$ cat config.mk
export PLATFORM = ihp-sg13g2
export DESIGN_NAME = dm_port_arbiter
export DESIGN_NICKNAME = d
export VERILOG_FILES = /design/src/rtl/dm_arb_pkg.sv /design/src/rtl/dm_port_arbiter_rr_arb2.sv /design/src/rtl/dm_port_arbiter.sv
export SDC_FILE = /design/constraint.sdc
export NUM_CORES = 1
export LEC_CHECK = 0
export BUFFER_PORTS_ARGS = -buffer_cell sg13g2_buf_2
export CAP_MARGIN = 30
export CELL_PAD_IN_SITES_DETAIL_PLACEMENT = 0
export CELL_PAD_IN_SITES_GLOBAL_PLACEMENT = 1
export CORE_UTILIZATION = 35
export DETAILED_ROUTE_END_ITERATION = 6
export PLACE_DENSITY = 0.92
export SLEW_MARGIN = 25
export SYNTH_ARGS = -nofsm -noshare
export SYNTH_HDL_FRONTEND = slang
export SYNTH_HIERARCHICAL = 1
export SYNTH_SLANG_ARGS = --single-unit
$ cat constraint.sdc
create_clock -name clk -period 7.75 [get_ports clk]
set_input_delay 1.1625 -clock clk [delete_from_list [all_inputs] [get_ports clk]]
set_output_delay 1.1625 -clock clk [all_outputs]
set_load 0.05 [all_outputs]
$ cat src/rtl/dm_arb_pkg.sv
// Shared encodings for the data-memory port arbiter: memory access types,
// FSM state enum and the alignment check applied when a command is latched.
package dm_arb_pkg;

    localparam logic [1:0] MT_INVALID = 2'b00;
    localparam logic [1:0] MT_BYTE    = 2'b01;
    localparam logic [1:0] MT_HALF    = 2'b10;
    localparam logic [1:0] MT_WORD    = 2'b11;

    typedef enum logic [0:0] {
        ST_IDLE  = 1'b0,
        ST_SERVE = 1'b1
    } arb_state_e;

    // A command is in error when its type is invalid or its address is not
    // naturally aligned for the access size.
    function automatic logic cmd_is_bad(input logic [1:0] m_type, input logic [1:0] addr_lo);
        logic bad;
        bad = 1'b0;
        case (m_type)
            MT_INVALID: bad = 1'b1;
            MT_HALF:    bad = addr_lo[0];
            MT_WORD:    bad = |addr_lo;
            default:    bad = 1'b0;
        endcase
        return bad;
    endfunction

endpackage

$ cat src/rtl/dm_port_arbiter_rr_arb2.sv
// Two-way round-robin pick: a lone eligible port wins outright; on a tie the
// port that was not served last wins.
module rr_arb2 (
    input  logic [1:0] eligible,
    input  logic       last,
    output logic       winner
);

    // Tie goes to the port opposite the last grant.
    always_comb begin
        winner = 1'b0;
        if (eligible == 2'b11) begin
            winner = ~last;
        end else begin
            winner = eligible[1];
        end
    end

endmodule

$ cat src/rtl/dm_port_arbiter.sv
// Data-memory arbiter between the CPU memory stage (port 0) and the
// debug/DMA port (port 1). One latched command is presented to memory per
// SERVE cycle and acknowledged combinationally to its owner in that cycle.
//
// state    | meaning
// ---------+-----------------------------------------------------------
// ST_IDLE  | memory side inactive, all memory-side outputs at zero
// ST_SERVE | latched command driven to memory, owner acked this cycle
module dm_port_arbiter
    import dm_arb_pkg::*;
#(
    parameter int CNT_W = 16,
    parameter int NPORT = 2
) (
    input  logic             clk,
    input  logic             reset,

    input  logic             req_0,
    input  logic             we_0,
    input  logic [1:0]       type_0,
    input  logic [31:0]      addr_0,
    input  logic [31:0]      wdata_0,
    input  logic [31:0]      pc_0,
    output logic             ack_0,
    output logic             err_0,
    output logic [31:0]      rdata_0,

    input  logic             req_1,
    input  logic             we_1,
    input  logic [1:0]       type_1,
    input  logic [31:0]      addr_1,
    input  logic [31:0]      wdata_1,
    input  logic [31:0]      pc_1,
    output logic             ack_1,
    output logic             err_1,
    output logic [31:0]      rdata_1,

    output logic             dm_scr,
    output logic [1:0]       dm_M_type,
    output logic [31:0]      dm_addr,
    output logic [31:0]      dm_din,
    output logic [31:0]      dm_pc,
    input  logic [31:0]      dm_dout,

    output logic [CNT_W-1:0] gcnt0,
    output logic [CNT_W-1:0] gcnt1
);

    localparam logic [CNT_W-1:0] CNT_ONE = {{(CNT_W-1){1'b0}}, 1'b1};

    arb_state_e        state;
    logic              owner;
    logic              last;
    logic              cmd_we;
    logic [1:0]        cmd_type;
    logic [31:0]       cmd_addr;
    logic [31:0]       cmd_wdata;
    logic [31:0]       cmd_pc;
    logic              cmd_err;

    logic              serving;
    logic [NPORT-1:0]  owned;
    logic [NPORT-1:0]  eligible;
    logic              winner;

    logic              sel_we;
    logic [1:0]        sel_type;
    logic [31:0]       sel_addr;
    logic [31:0]       sel_wdata;
    logic [31:0]       sel_pc;

    assign serving = (state == ST_SERVE);

    // The owner's request is masked during its ack cycle so a held req is
    // not re-granted back-to-back; it reappears as a new transaction later.
    always_comb begin
        owned = '0;
        if (serving) begin
            owned[owner] = 1'b1;
        end
        eligible = {req_1, req_0} & ~owned;
    end

    rr_arb2 u_rr_arb2 (
        .eligible (eligible),
        .last     (last),
        .winner   (winner)
    );

    // Route the winning port's command toward the command register.
    always_comb begin
        if (winner) begin
            sel_we    = we_1;
            sel_type  = type_1;
            sel_addr  = addr_1;
            sel_wdata = wdata_1;
            sel_pc    = pc_1;
        end else begin
            sel_we    = we_0;
            sel_type  = type_0;
            sel_addr  = addr_0;
            sel_wdata = wdata_0;
            sel_pc    = pc_0;
        end
    end

    // FSM, owner/round-robin pointer and command register.
    always_ff @(posedge clk or posedge reset) begin
        if (reset) begin
            state     <= ST_IDLE;
            owner     <= 1'b0;
            last      <= 1'b1;
            cmd_we    <= 1'b0;
            cmd_type  <= MT_INVALID;
            cmd_addr  <= '0;
            cmd_wdata <= '0;
            cmd_pc    <= '0;
            cmd_err   <= 1'b0;
        end else if (|eligible) begin
            state     <= ST_SERVE;
            owner     <= winner;
            last      <= winner;
            cmd_we    <= sel_we;
            cmd_type  <= sel_type;
            cmd_addr  <= sel_addr;
            cmd_wdata <= sel_wdata;
            cmd_pc    <= sel_pc;
            cmd_err   <= cmd_is_bad(sel_type, sel_addr[1:0]);
        end else if (serving) begin
            state     <= ST_IDLE;
        end
    end

    // Per-port completed-grant counters, saturating at all-ones.
    always_ff @(posedge clk or posedge reset) begin
        if (reset) begin
            gcnt0 <= '0;
            gcnt1 <= '0;
        end else if (serving) begin
            if (!owner && (gcnt0 != '1)) begin
                gcnt0 <= gcnt0 + CNT_ONE;
            end
            if (owner && (gcnt1 != '1)) begin
                gcnt1 <= gcnt1 + CNT_ONE;
            end
        end
    end

    // Memory-side drive; errored commands never assert the write strobe.
    always_comb begin
        dm_scr    = 1'b0;
        dm_M_type = MT_INVALID;
        dm_addr   = '0;
        dm_din    = '0;
        dm_pc     = '0;
        if (serving) begin
            dm_scr    = cmd_we & ~cmd_err;
            dm_M_type = cmd_type;
            dm_addr   = cmd_addr;
            dm_din    = cmd_wdata;
            dm_pc     = cmd_pc;
        end
    end

    // Requester-side response goes to the owner only.
    always_comb begin
        ack_0   = 1'b0;
        err_0   = 1'b0;
        rdata_0 = '0;
        ack_1   = 1'b0;
        err_1   = 1'b0;
        rdata_1 = '0;
        if (serving) begin
            if (owner) begin
                ack_1   = 1'b1;
                err_1   = cmd_err;
                rdata_1 = dm_dout;
            end else begin
                ack_0   = 1'b1;
                err_0   = cmd_err;
                rdata_0 = dm_dout;
            end
        end
    end

endmodule

==> run_results.csv, run 1 <==
group,metric,value,unit
setup_path,cp.arrival,2.94,ns
timing,fin_setup_tns,0,ns
routing,vias,7696,
yosys,syn_nets,1136,
setup_path,crit_path_end_kind,"async pin",
die,die_h,231,um
timing,slew_viol_final,0,
timing,skew,0.00509,ns
place,place.port_buffers,432,
timing,slew_headroom,0.850,
run,cap_violations,0,
global_route,grt_pass1_wl,58.6,mm
cells_and_area,fin_util,0.509,
routing,first_pass_iters,5,
clocking,clkTransAtPathRegs,0.02,ns
setup_path,path_max_fanout,8,
die,initial_core_util,0.357,
timing,fmax,363,MHz
routing,routed_wirelength,39.5,mm
clocking,cts_resized,0,
die,core_area,37800,um2
global_route,antenna_found_initial,0,
yosys,synthFlopType,"dfrbpq_1",
setup_path,cp-start-kind,"primary input",
timing,worstMarginPinSlew,0.376,ns
die,row_count,51,
clocking,clkLatencyLatePin,0.36,ns
clocking,cts_hold_buffers,0,
cells_and_area,n_antenna_cell,0,
yosys,ys_seq_area_frac,0.490,
cells_and_area,fin_nets,1663,
timing,holdWs,0.278,ns
power_and_ir_drop,power.density,183,nW/um2
yosys,yosysTopAreaCell,"dfrbpq_1",
timing,finalHoldViolCount,0,
timing,setup_slack,4.99,ns
place,dpl-instance-area,17700,um2
clocking,tritoncts,"built",
power_and_ir_drop,leakagePower,1290,nW
die,taps,0,
routing,wl_per_cell,27.6,um
routing,antenna_left,0,
clocking,htreeDepth,5,
hold_path,hp-class,"reg2reg",
setup_path,worstSetupPathType,"in2async",
global_route,gr-usage-all-layers,0.0947,
yosys,netlist.area_leader.share,0.490,
timing,period_needed,2.76,ns
die,die_w,231,um
clocking,cts_setup_buffers,0,
die,pin_count,433,
global_route,overflow,0,
global_route,grt_max_degree,17,
timing,fin_crit_sh,0.356,
setup_path,crit_required,7.94,ns
place,post-dp-hpwl,33.0,mm
global_route,grt_pass1_vias,8082,
timing,drv_fanout,1,
clocking,numCtsBuffers,49,
power_and_ir_drop,max-vdd-ir-drop,2.87,mV
timing,rsz0062_at_grt,"false",
yosys,avgSynthCellArea,15.0,um2
clocking,clkSinkCount,135,
yosys,synth-seq-cells,135,
place,pre_cts_slack,4.59,ns
routing,drcViolationCount,0,
yosys,synth_area_leaders,"dfrbpq_1, and2_1, a21oi_1, o21ai_1, nor2b_1",
run_status,violations,"max-fanout violations",
clocking,cts_max_path_buffers,3,
cells_and_area,syn_to_final_growth,42.4,%
cells_and_area,drive_gt1_frac,0.340,
routing,vias_per_cell,5.37,
yosys,ys_warn_count,4,
run_status,status,"complete, but fails checks",
cells_and_area,fin_area,19200,um2
routing,dr.first_iter.drc_count,391,
timing,setup_viol,0,
place,place.gp.congestion,0.640,
yosys,synth.cell_area,13500,um2
clocking,cts-root-buf,"buf_8",
yosys,yosysUniqueCellTypes,31,
die,dieArea,53500,um2
yosys,syn_inst,902,
## state kept, by name, indices dropped and copies added, names as in the netlist
| name | cells |
|---|---|
| cmd_addr | 32 |
| cmd_err | 1 |
| cmd_pc | 32 |
| cmd_type | 2 |
| cmd_wdata | 32 |
| cmd_we | 1 |
| gcnt0 | 16 |
| gcnt1 | 16 |
| last | 1 |
| owner | 1 |
| serving | 1 |
## synthesized netlist by cell type (10+ instances only)
cell,n
o21ai_1,104
buf_1,50
a21oi_1,115
and2_1,169
nor2_1,14
dfrbpq_1,135
nand3_1,10
inv_1,11
nor2b_1,103
nand2_1,113
buf_2,17
## layout by cell type (no fill, tap or decap), types with 2 or more instances in the layout
cell	instances
nand2_1	113
nor3_1	5
nand4_1	9
buf_1	113
nor2_1	14
inv_1	18
nand3_1	10
buf_8	33
o21ai_1	104
nor2b_1	103
buf_2	432
buf_16	16
and2_1	169
and3_1	2
dfrbpq_1	135
a21oi_1	115
or3_1	2
xnor2_1	9
nand2b_1	4
nor4_2	3
mux2_1	9
or2_1	3
xor2_1	4
## where the power goes
group / switching (W) / internal (W)
Sequential: 0.0000956 / 0.00129
Combinational: 0.000864 / 0.000388
Clock: 0.000258 / 0.000613
## worst paths after layout
kind,from,endpoint,slack (ns),cells past startpoint
setup / recovery,reset,gcnt0[15],4.99,9
hold / removal,cmd_addr[22],cmd_addr[22],0.28,2
setup reg to reg,owner,cmd_pc[17],5.61,14
hold reg to reg,cmd_addr[22],cmd_addr[22],0.28,2
max in group clk,serving,dm_pc[0],4.99,6
min in group asynchronous,reset,cmd_wdata[15],1.11,2
## critical path: stages
cell   delay, ns
buf_2       0.06
inv_1       0.11
buf_1       0.19
buf_1       0.21
buf_1       0.23
buf_1       0.24
buf_1       0.24
buf_1       0.25
buf_1       0.24
## metrics by stage
step | power (W) | cells
2_1_floorplan | 0.00224 | 902
3_3_place_gp | 0.00263 | 1378
3_5_place_dp | 0.00265 | 1378
4_1_cts | 0.00353 | 1434
5_1_grt | 0.00367 | 1434
6_report | 0.00351 | 1434
## cell type report
type | count | area, um2
repair buffers | 545 | 4740
clock inverters | 7 | 38.1
flip-flops and latches | 135 | 6610
fillers | 2198 | 18500
inverters | 12 | 67.1
multi-input cells | 686 | 6250
clock buffers | 49 | 1500
## cell families (layout without fill, tap and decap cells)
group | count (synthesis) | after routing | share of synthesized area
flops | 135 | 135 | 0.490
simple gates | 442 | 442 | 0.287
mux | 9 | 9 | 0.0121
compound gates | 222 | 222 | 0.150
xor+xnor | 13 | 13 | 0.0140
buf+inv | 81 | 613 | 0.0468
## metal layers
metal   share of wire  GRT usage  wire length, um
Metal4          0.015          0              577
Metal5              0          0                0
Metal3           0.49      0.166            19400
Metal2           0.49      0.217            19500
(Power assumes the default switching activity.)
==> run 2: changes to the inputs <==
==> constraint.sdc (replaced) <==
create_clock -name clk -period 2.6 [get_ports clk]
set_input_delay 0.39 -clock clk [delete_from_list [all_inputs] [get_ports clk]]
set_output_delay 0.39 -clock clk [all_outputs]
set_load 0.05 [all_outputs]
==> run 2 against run 1 <==
The flow still finishes with violations (max-fanout violations). Sequential power rose to 3.0 times the previous value. Routed wire length barely moved. Design area rose by 0.96%. Clock skew rose by 0.0016 ns. Utilization rose by 0.49 points.
==> run_results.csv, run 2 (synthesis results as in run 1) <==
group,metric,value,unit
place,place.gp.congestion,0.638,
setup_path,critical_path.top_delay_family,"buffers and inverters",
clocking,cts_hold_buffers,0,
setup_path,worstRegToRegCells,10,
run_status,violations,"max-fanout violations",
die,die_w,231,um
clocking,clkLatencyLatePin,0.37,ns
setup_path,reg2reg_to,"cmd_wdata[17]",
global_route,overflow,0,
die,taps,0,
die,row_count,51,
routing,drcViolationCount,0,
timing,slew_viol_final,0,
hold_path,whs_endpoint,"cmd_pc[11]",
cells_and_area,fin_nets,1679,
cells_and_area,fin_util,0.514,
hold_path,whs_path_depth,3,
cells_and_area,drive_gt1_frac,0.343,
timing,setup_viol,0,
timing,worstMarginPinSlew,0.375,ns
setup_path,max_stage_delay,0.21,ns
global_route,grt_pass1_wl,58.5,mm
clocking,numCtsBuffers,49,
global_route,busiest_layer,"Metal2",
die,die_h,231,um
hold_path,hold_path_startpoint,"pc_1[11]",
run_status,status,"complete, but fails checks",
setup_path,crit_buf_inv,7,
timing,slew_headroom,0.851,
clocking,cts_resized,0,
setup_path,crit_path_end_kind,"output pin",
run,cap_violations,0,
clocking,htreeDepth,5,
power_and_ir_drop,power.density,542,nW/um2
timing,period_needed,2.16,ns
timing,fin_setup_tns,0,ns
clocking,clkSinkCount,135,
die,pin_count,433,
clocking,tritoncts,"built",
timing,finalHoldViolCount,0,
cells_and_area,n_antenna_cell,0,
global_route,grt_pass1_vias,8025,
timing,fin_crit_sh,0.830,
clocking,cts-root-buf,"buf_8",
global_route,grt_max_degree,17,
timing,drv_fanout,1,
setup_path,crit_required,2.21,ns
timing,skew,0.00667,ns
routing,routed_wirelength,39.6,mm
setup_path,reg2reg_from,"serving",
power_and_ir_drop,leakagePower,1280,nW
die,core_area,37800,um2
global_route,use_metal3,0.163,
setup_path,slowest_stage,"dfrbpq_1",
routing,antenna_left,0,
routing,dr.first_iter.drc_count,391,
place,dpl-instance-area,17900,um2
setup_path,path_max_fanout,8,
timing,rsz0062_at_grt,"false",
timing,fmax,463,MHz
routing,first_pass_iters,4,
setup_path,cpMostUsedCell,"buf_1",
clocking,cts_setup_buffers,0,
hold_path,hp-class,"in2reg",
cells_and_area,fin_area,19400,um2
routing,vias_per_cell,5.31,
place,post-dp-hpwl,33.2,mm
clocking,cts_max_path_buffers,3,
place,place.port_buffers,432,
power_and_ir_drop,max-vdd-ir-drop,12.1,mV
global_route,gr-usage-all-layers,0.0947,
setup_path,cp-start-kind,"flop",
routing,wl_per_cell,27.3,um
setup_path,crit_path_cell_trace,"buf_1, buf_1, buf_1, buf_1, buf_1, buf_1, and2_1, buf_2",
setup_path,worstSetupPathType,"reg2out",
cells_and_area,final_common_cell,"buf_2",
routing,vias,7704,
clocking,clkTransAtPathRegs,0.03,ns
global_route,metal2_usage,0.221,
die,dieArea,53500,um2
cells_and_area,syn_to_final_growth,43.7,%
setup_path,cp.arrival,1.77,ns
cells_and_area,reg_top3,"cmd_addr x32, cmd_pc x32, cmd_wdata x32",
cells_and_area,final_cell_mix,"buf_2, and2_1, dfrbpq_1",
die,initial_core_util,0.357,
setup_path,regToRegSetupSlack,1.01,ns
global_route,antenna_found_initial,0,
global_route,use_metal4,0.000162,
[run 2: cell count changes in the layout (fill, tap and decap cells not counted), sizes merged]
| cell | change |
|---|---|
| buf | +16 |
[run 2: worst max path at each step]
stage,start,slack [ns],to,depth (start not counted)
2_1_floorplan,reset,0.82,cmd_addr[0],1
3_3_place_gp,serving,0.87,dm_pc[10],8
3_5_place_dp,serving,0.80,dm_pc[8],8
4_1_cts,serving,0.40,dm_pc[9],8
5_1_grt,serving,0.28,dm_pc[9],8
6_report,serving,0.44,dm_pc[8],8
[run 2: routing by layer]
layer	share of wire	wire length (um)
Metal5	0.000076	3
Metal4	0.0093	369
Metal3	0.48	19100
Metal2	0.51	20100
[run 2: tightest hold or removal path, stage by stage]
cell and delay (ns):
buf_2 0.06, a21oi_1 0.07, o21ai_1 0.05
[run 2: where the power goes]
part / switching, W / internal, W
registers: 0.000303 / 0.00384
clock network: 0.000780 / 0.00183
logic: 0.00256 / 0.00120
total: 0.00365 / 0.00687
[run 2: area by class of cell]
| type | count | area [um2] |
|---|---|---|
| sequential | 135 | 6610 |
| fill | 2212 | 18400 |
| inverter | 12 | 68.9 |
| multi-input combinational | 686 | 6250 |
| timing repair buffer | 561 | 4920 |
| clock inverter | 7 | 38.1 |
| clock buffer | 49 | 1500 |
[run 2: metrics by stage]
step	setup slack [ns]	total power (W)	hold WS, ns	instances
final	0.442	0.0105	0.237	1450
after global routing	0.276	0.0110	0.208	1450
after CTS	0.402	0.0106	0.217	1450
after detailed placement	0.800	0.00794	0.274	1394
after global placement	0.866	0.00787	0.270	1394
after floorplan	0.823	0.00666	0.261	902
==> run 3: changes to the inputs <==
--- a/config.mk
+++ b/config.mk
@@ -5,13 +5,14 @@
 export SDC_FILE = /design/constraint.sdc
 export NUM_CORES = 1
 export LEC_CHECK = 0
+export ABC_AREA = 1
 export BUFFER_PORTS_ARGS = -buffer_cell sg13g2_buf_2
 export CAP_MARGIN = 30
 export CELL_PAD_IN_SITES_DETAIL_PLACEMENT = 0
 export CELL_PAD_IN_SITES_GLOBAL_PLACEMENT = 1
-export CORE_UTILIZATION = 35
+export CORE_UTILIZATION = 31
 export DETAILED_ROUTE_END_ITERATION = 6
-export PLACE_DENSITY = 0.92
+export PLACE_DENSITY = 0.88
 export SLEW_MARGIN = 25
 export SYNTH_ARGS = -nofsm -noshare
 export SYNTH_HDL_FRONTEND = slang
==> constraint.sdc (replaced) <==
create_clock -name clk -period 1.9 [get_ports clk]
set_input_delay 0.285 -clock clk [delete_from_list [all_inputs] [get_ports clk]]
set_output_delay 0.285 -clock clk [all_outputs]
set_load 0.05 [all_outputs]
==> run 3 against run 2 <==
The run still ends with max-fanout violations unresolved. Worst hold slack got worse by 0.14 ns. Design area rose by 1.5%. Clock skew fell by 0.0020 ns. Final cell count rose by 11%. Sequential cell count did not move. Sequential share of layout area fell by 0.49 points.
==> run_results.csv, run 3 <==
group,metric,value,unit
clocking,numCtsBuffers,49,
setup_path,crit_path_end_kind,"output pin",
routing,vias_per_cell,5.14,
timing,skew,0.00464,ns
timing,slew_viol_final,0,
timing,period_needed,1.77,ns
global_route,grt_pass1_vias,8846,
place,place.gp.congestion,0.616,
power_and_ir_drop,p_sw_frac,0.370,
yosys,syn_nets,1292,
global_route,antenna_found_initial,0,
yosys,syn_inst,1058,
power_and_ir_drop,internal-power,0.00950,W
yosys,synthFlopType,"dfrbpq_1",
cells_and_area,n_antenna_cell,0,
place,post-dp-hpwl,36.4,mm
die,dieArea,60400,um2
die,die_w,246,um
routing,wl_per_cell,26.7,um
timing,finalHoldViolCount,0,
yosys,yosysTopAreaCell,"dfrbpq_1",
power_and_ir_drop,total_power,0.0151,W
timing,fin_crit_sh,0.933,
cells_and_area,final_cell_mix,"buf_2, nand2_1, inv_1",
die,pin_count,433,
clocking,cts-root-buf,"buf_8",
routing,routed_wirelength,43.0,mm
global_route,overflow,0,
clocking,cts_setup_buffers,0,
setup_path,path_max_fanout,8,
cells_and_area,fin_nets,1838,
cells_and_area,syn_to_final_growth,42.8,%
cells_and_area,reg_top3,"cmd_addr x32, cmd_pc x32, cmd_wdata x32",
yosys,ys_warn_count,4,
die,initial_core_util,0.315,
cells_and_area,fillCellCount,2794,
power_and_ir_drop,leakagePower,1610,nW
cells_and_area,fin_util,0.450,
routing,vias,8264,
die,core_area,43700,um2
setup_path,cp.arrival,1.49,ns
place,place.port_buffers,432,
clocking,clkLatencyLatePin,0.36,ns
yosys,netlist.area_leader.share,0.480,
power_and_ir_drop,seqPwrFrac,0.384,
yosys,ys_seq_area_frac,0.480,
setup_path,crit_required,1.62,ns
power_and_ir_drop,clkPwrFrac,0.236,
cells_and_area,final_common_cell,"buf_2",
timing,rsz0062_at_grt,"true",
routing,antenna_left,0,
timing,setup_viol,0,
yosys,synth_area_leaders,"dfrbpq_1, nand2_1, nand3_1, inv_1, nor2_1",
clocking,clkSinkCount,135,
cells_and_area,drive_gt1_frac,0.323,
yosys,netlist_top_cells_count,"nand2_1, inv_1, dfrbpq_1, nand3_1, nor2_1",
clocking,clkTransAtPathRegs,0.03,ns
power_and_ir_drop,p_comb_frac,0.380,
clocking,tritoncts,"built",
yosys,synth.cell_area,13800,um2
die,row_count,55,
clocking,cts_hold_buffers,0,
setup_path,cp-start-kind,"flop",
clocking,cts_max_path_buffers,3,
clocking,htreeDepth,5,
run_status,status,"complete, but fails checks",
run_status,violations,"max-fanout violations",
routing,drcViolationCount,0,
setup_path,worstSetupPathType,"reg2out",
global_route,gr-usage-all-layers,0.0918,
yosys,yosysUniqueCellTypes,26,
global_route,grt_max_degree,17,
die,taps,0,
power_and_ir_drop,power.density,767,nW/um2
global_route,grt_pass1_wl,63.5,mm
timing,fmax,564,MHz
power_and_ir_drop,max-vdd-ir-drop,18.4,mV
yosys,avgSynthCellArea,13.0,um2
routing,dr.first_iter.drc_count,382,
power_and_ir_drop,power_switching,0.00558,W
timing,worstMarginPinSlew,0.257,ns
timing,drv_fanout,1,
hold_path,hp-class,"in2reg",
yosys,yosysMostFrequentCell,"nand2_1",
run,cap_violations,0,
yosys,synth-seq-cells,135,
die,die_h,246,um
timing,slew_headroom,0.897,
routing,first_pass_iters,4,
## run 3: cell count changes after synthesis, moves of 64 or more
| cell | change |
|---|---|
| nand2_1 | +235 |
| a21oi_1 | -107 |
| nor2_1 | +64 |
| inv_1 | +170 |
| nor2b_1 | -95 |
| nand3_1 | +125 |
| and2_1 | -169 |
| o21ai_1 | -69 |
## run 3: kinds of logic after synthesis
group / synth area share
xor gates and xnor gates: 0.0169
AOI/OAI and AO/OA: 0.0501
and+or+nand+nor: 0.337
DFF: 0.480
buffers and inverters: 0.112
muxes: 0.00395
## run 3: metrics by stage
step           setup slack, ns  hold slack, ns  instance area [um2]  instances  setup TNS (ns)
6_report                 0.128           0.101                19700       1609               0
5_1_grt                -0.0114          0.0734                19700       1609         -0.0581
4_1_cts               0.000217          0.0783                19700       1609               0
3_5_place_dp             0.213           0.283                18100       1553               0
3_3_place_gp             0.289           0.282                18100       1553               0
2_1_floorplan           0.0723           0.268                13800       1058               0
## run 3: power by group through the flow
stage	Clock (W)	Combinational, W	Sequential [W]
global route	0.00376	0.00619	0.00588
CTS	0.00361	0.00575	0.00580
detailed placement	0	0.00574	0.00581
floorplan	0	0.00383	0.00573
global placement	0	0.00568	0.00582
finish	0.00356	0.00573	0.00579
## run 3: critical path, stage by stage, from the launching register on
cell	delay, ns
dfrbpq_1	0.19
buf_2	0.13
buf_2	0.15
buf_2	0.13
buf_2	0.12
buf_2	0.13
nand2_1	0.07
inv_1	0.05
buf_2	0.15
## run 3: timing repair
action / 4_1_cts / 5_1_grt
resized for setup: 3 / 7
setup endpoints to repair: 24 / 52
pin swaps: 0 / 0
## run 3: cell type report
type | count | area (um2) | area share
clock buffers | 49 | 1500 | 0.0764
inverters | 183 | 1000 | 0.0510
repair buffers | 557 | 4900 | 0.249
multi-input cells | 678 | 5620 | 0.285
flip-flops and latches | 135 | 6610 | 0.336
clock inverters | 7 | 38.1 | 0.00194
## run 3: final timing paths
check                      cells past startpoint      endpoint  slack (ns)         from
setup / recovery                               8   dm_addr[14]        0.13      serving
hold / removal                                 3  cmd_addr[16]        0.10   addr_0[16]
setup reg to reg                              11     gcnt1[10]        0.25     gcnt1[0]
hold reg to reg                                2   cmd_addr[0]        0.29  cmd_addr[0]
max in group asynchronous                      5  cmd_addr[27]        1.15        reset
min in group asynchronous                      2       cmd_err        0.20        reset
## run 3: layer usage
metal / vias up / track usage / wire length (um)
Metal2: 3741 / 0.213 / 21700
Metal1: 4432 / - / -
Metal3: 91 / 0.158 / 20800
Metal5: - / 0 / 0
Metal4: 0 / 0.00129 / 522
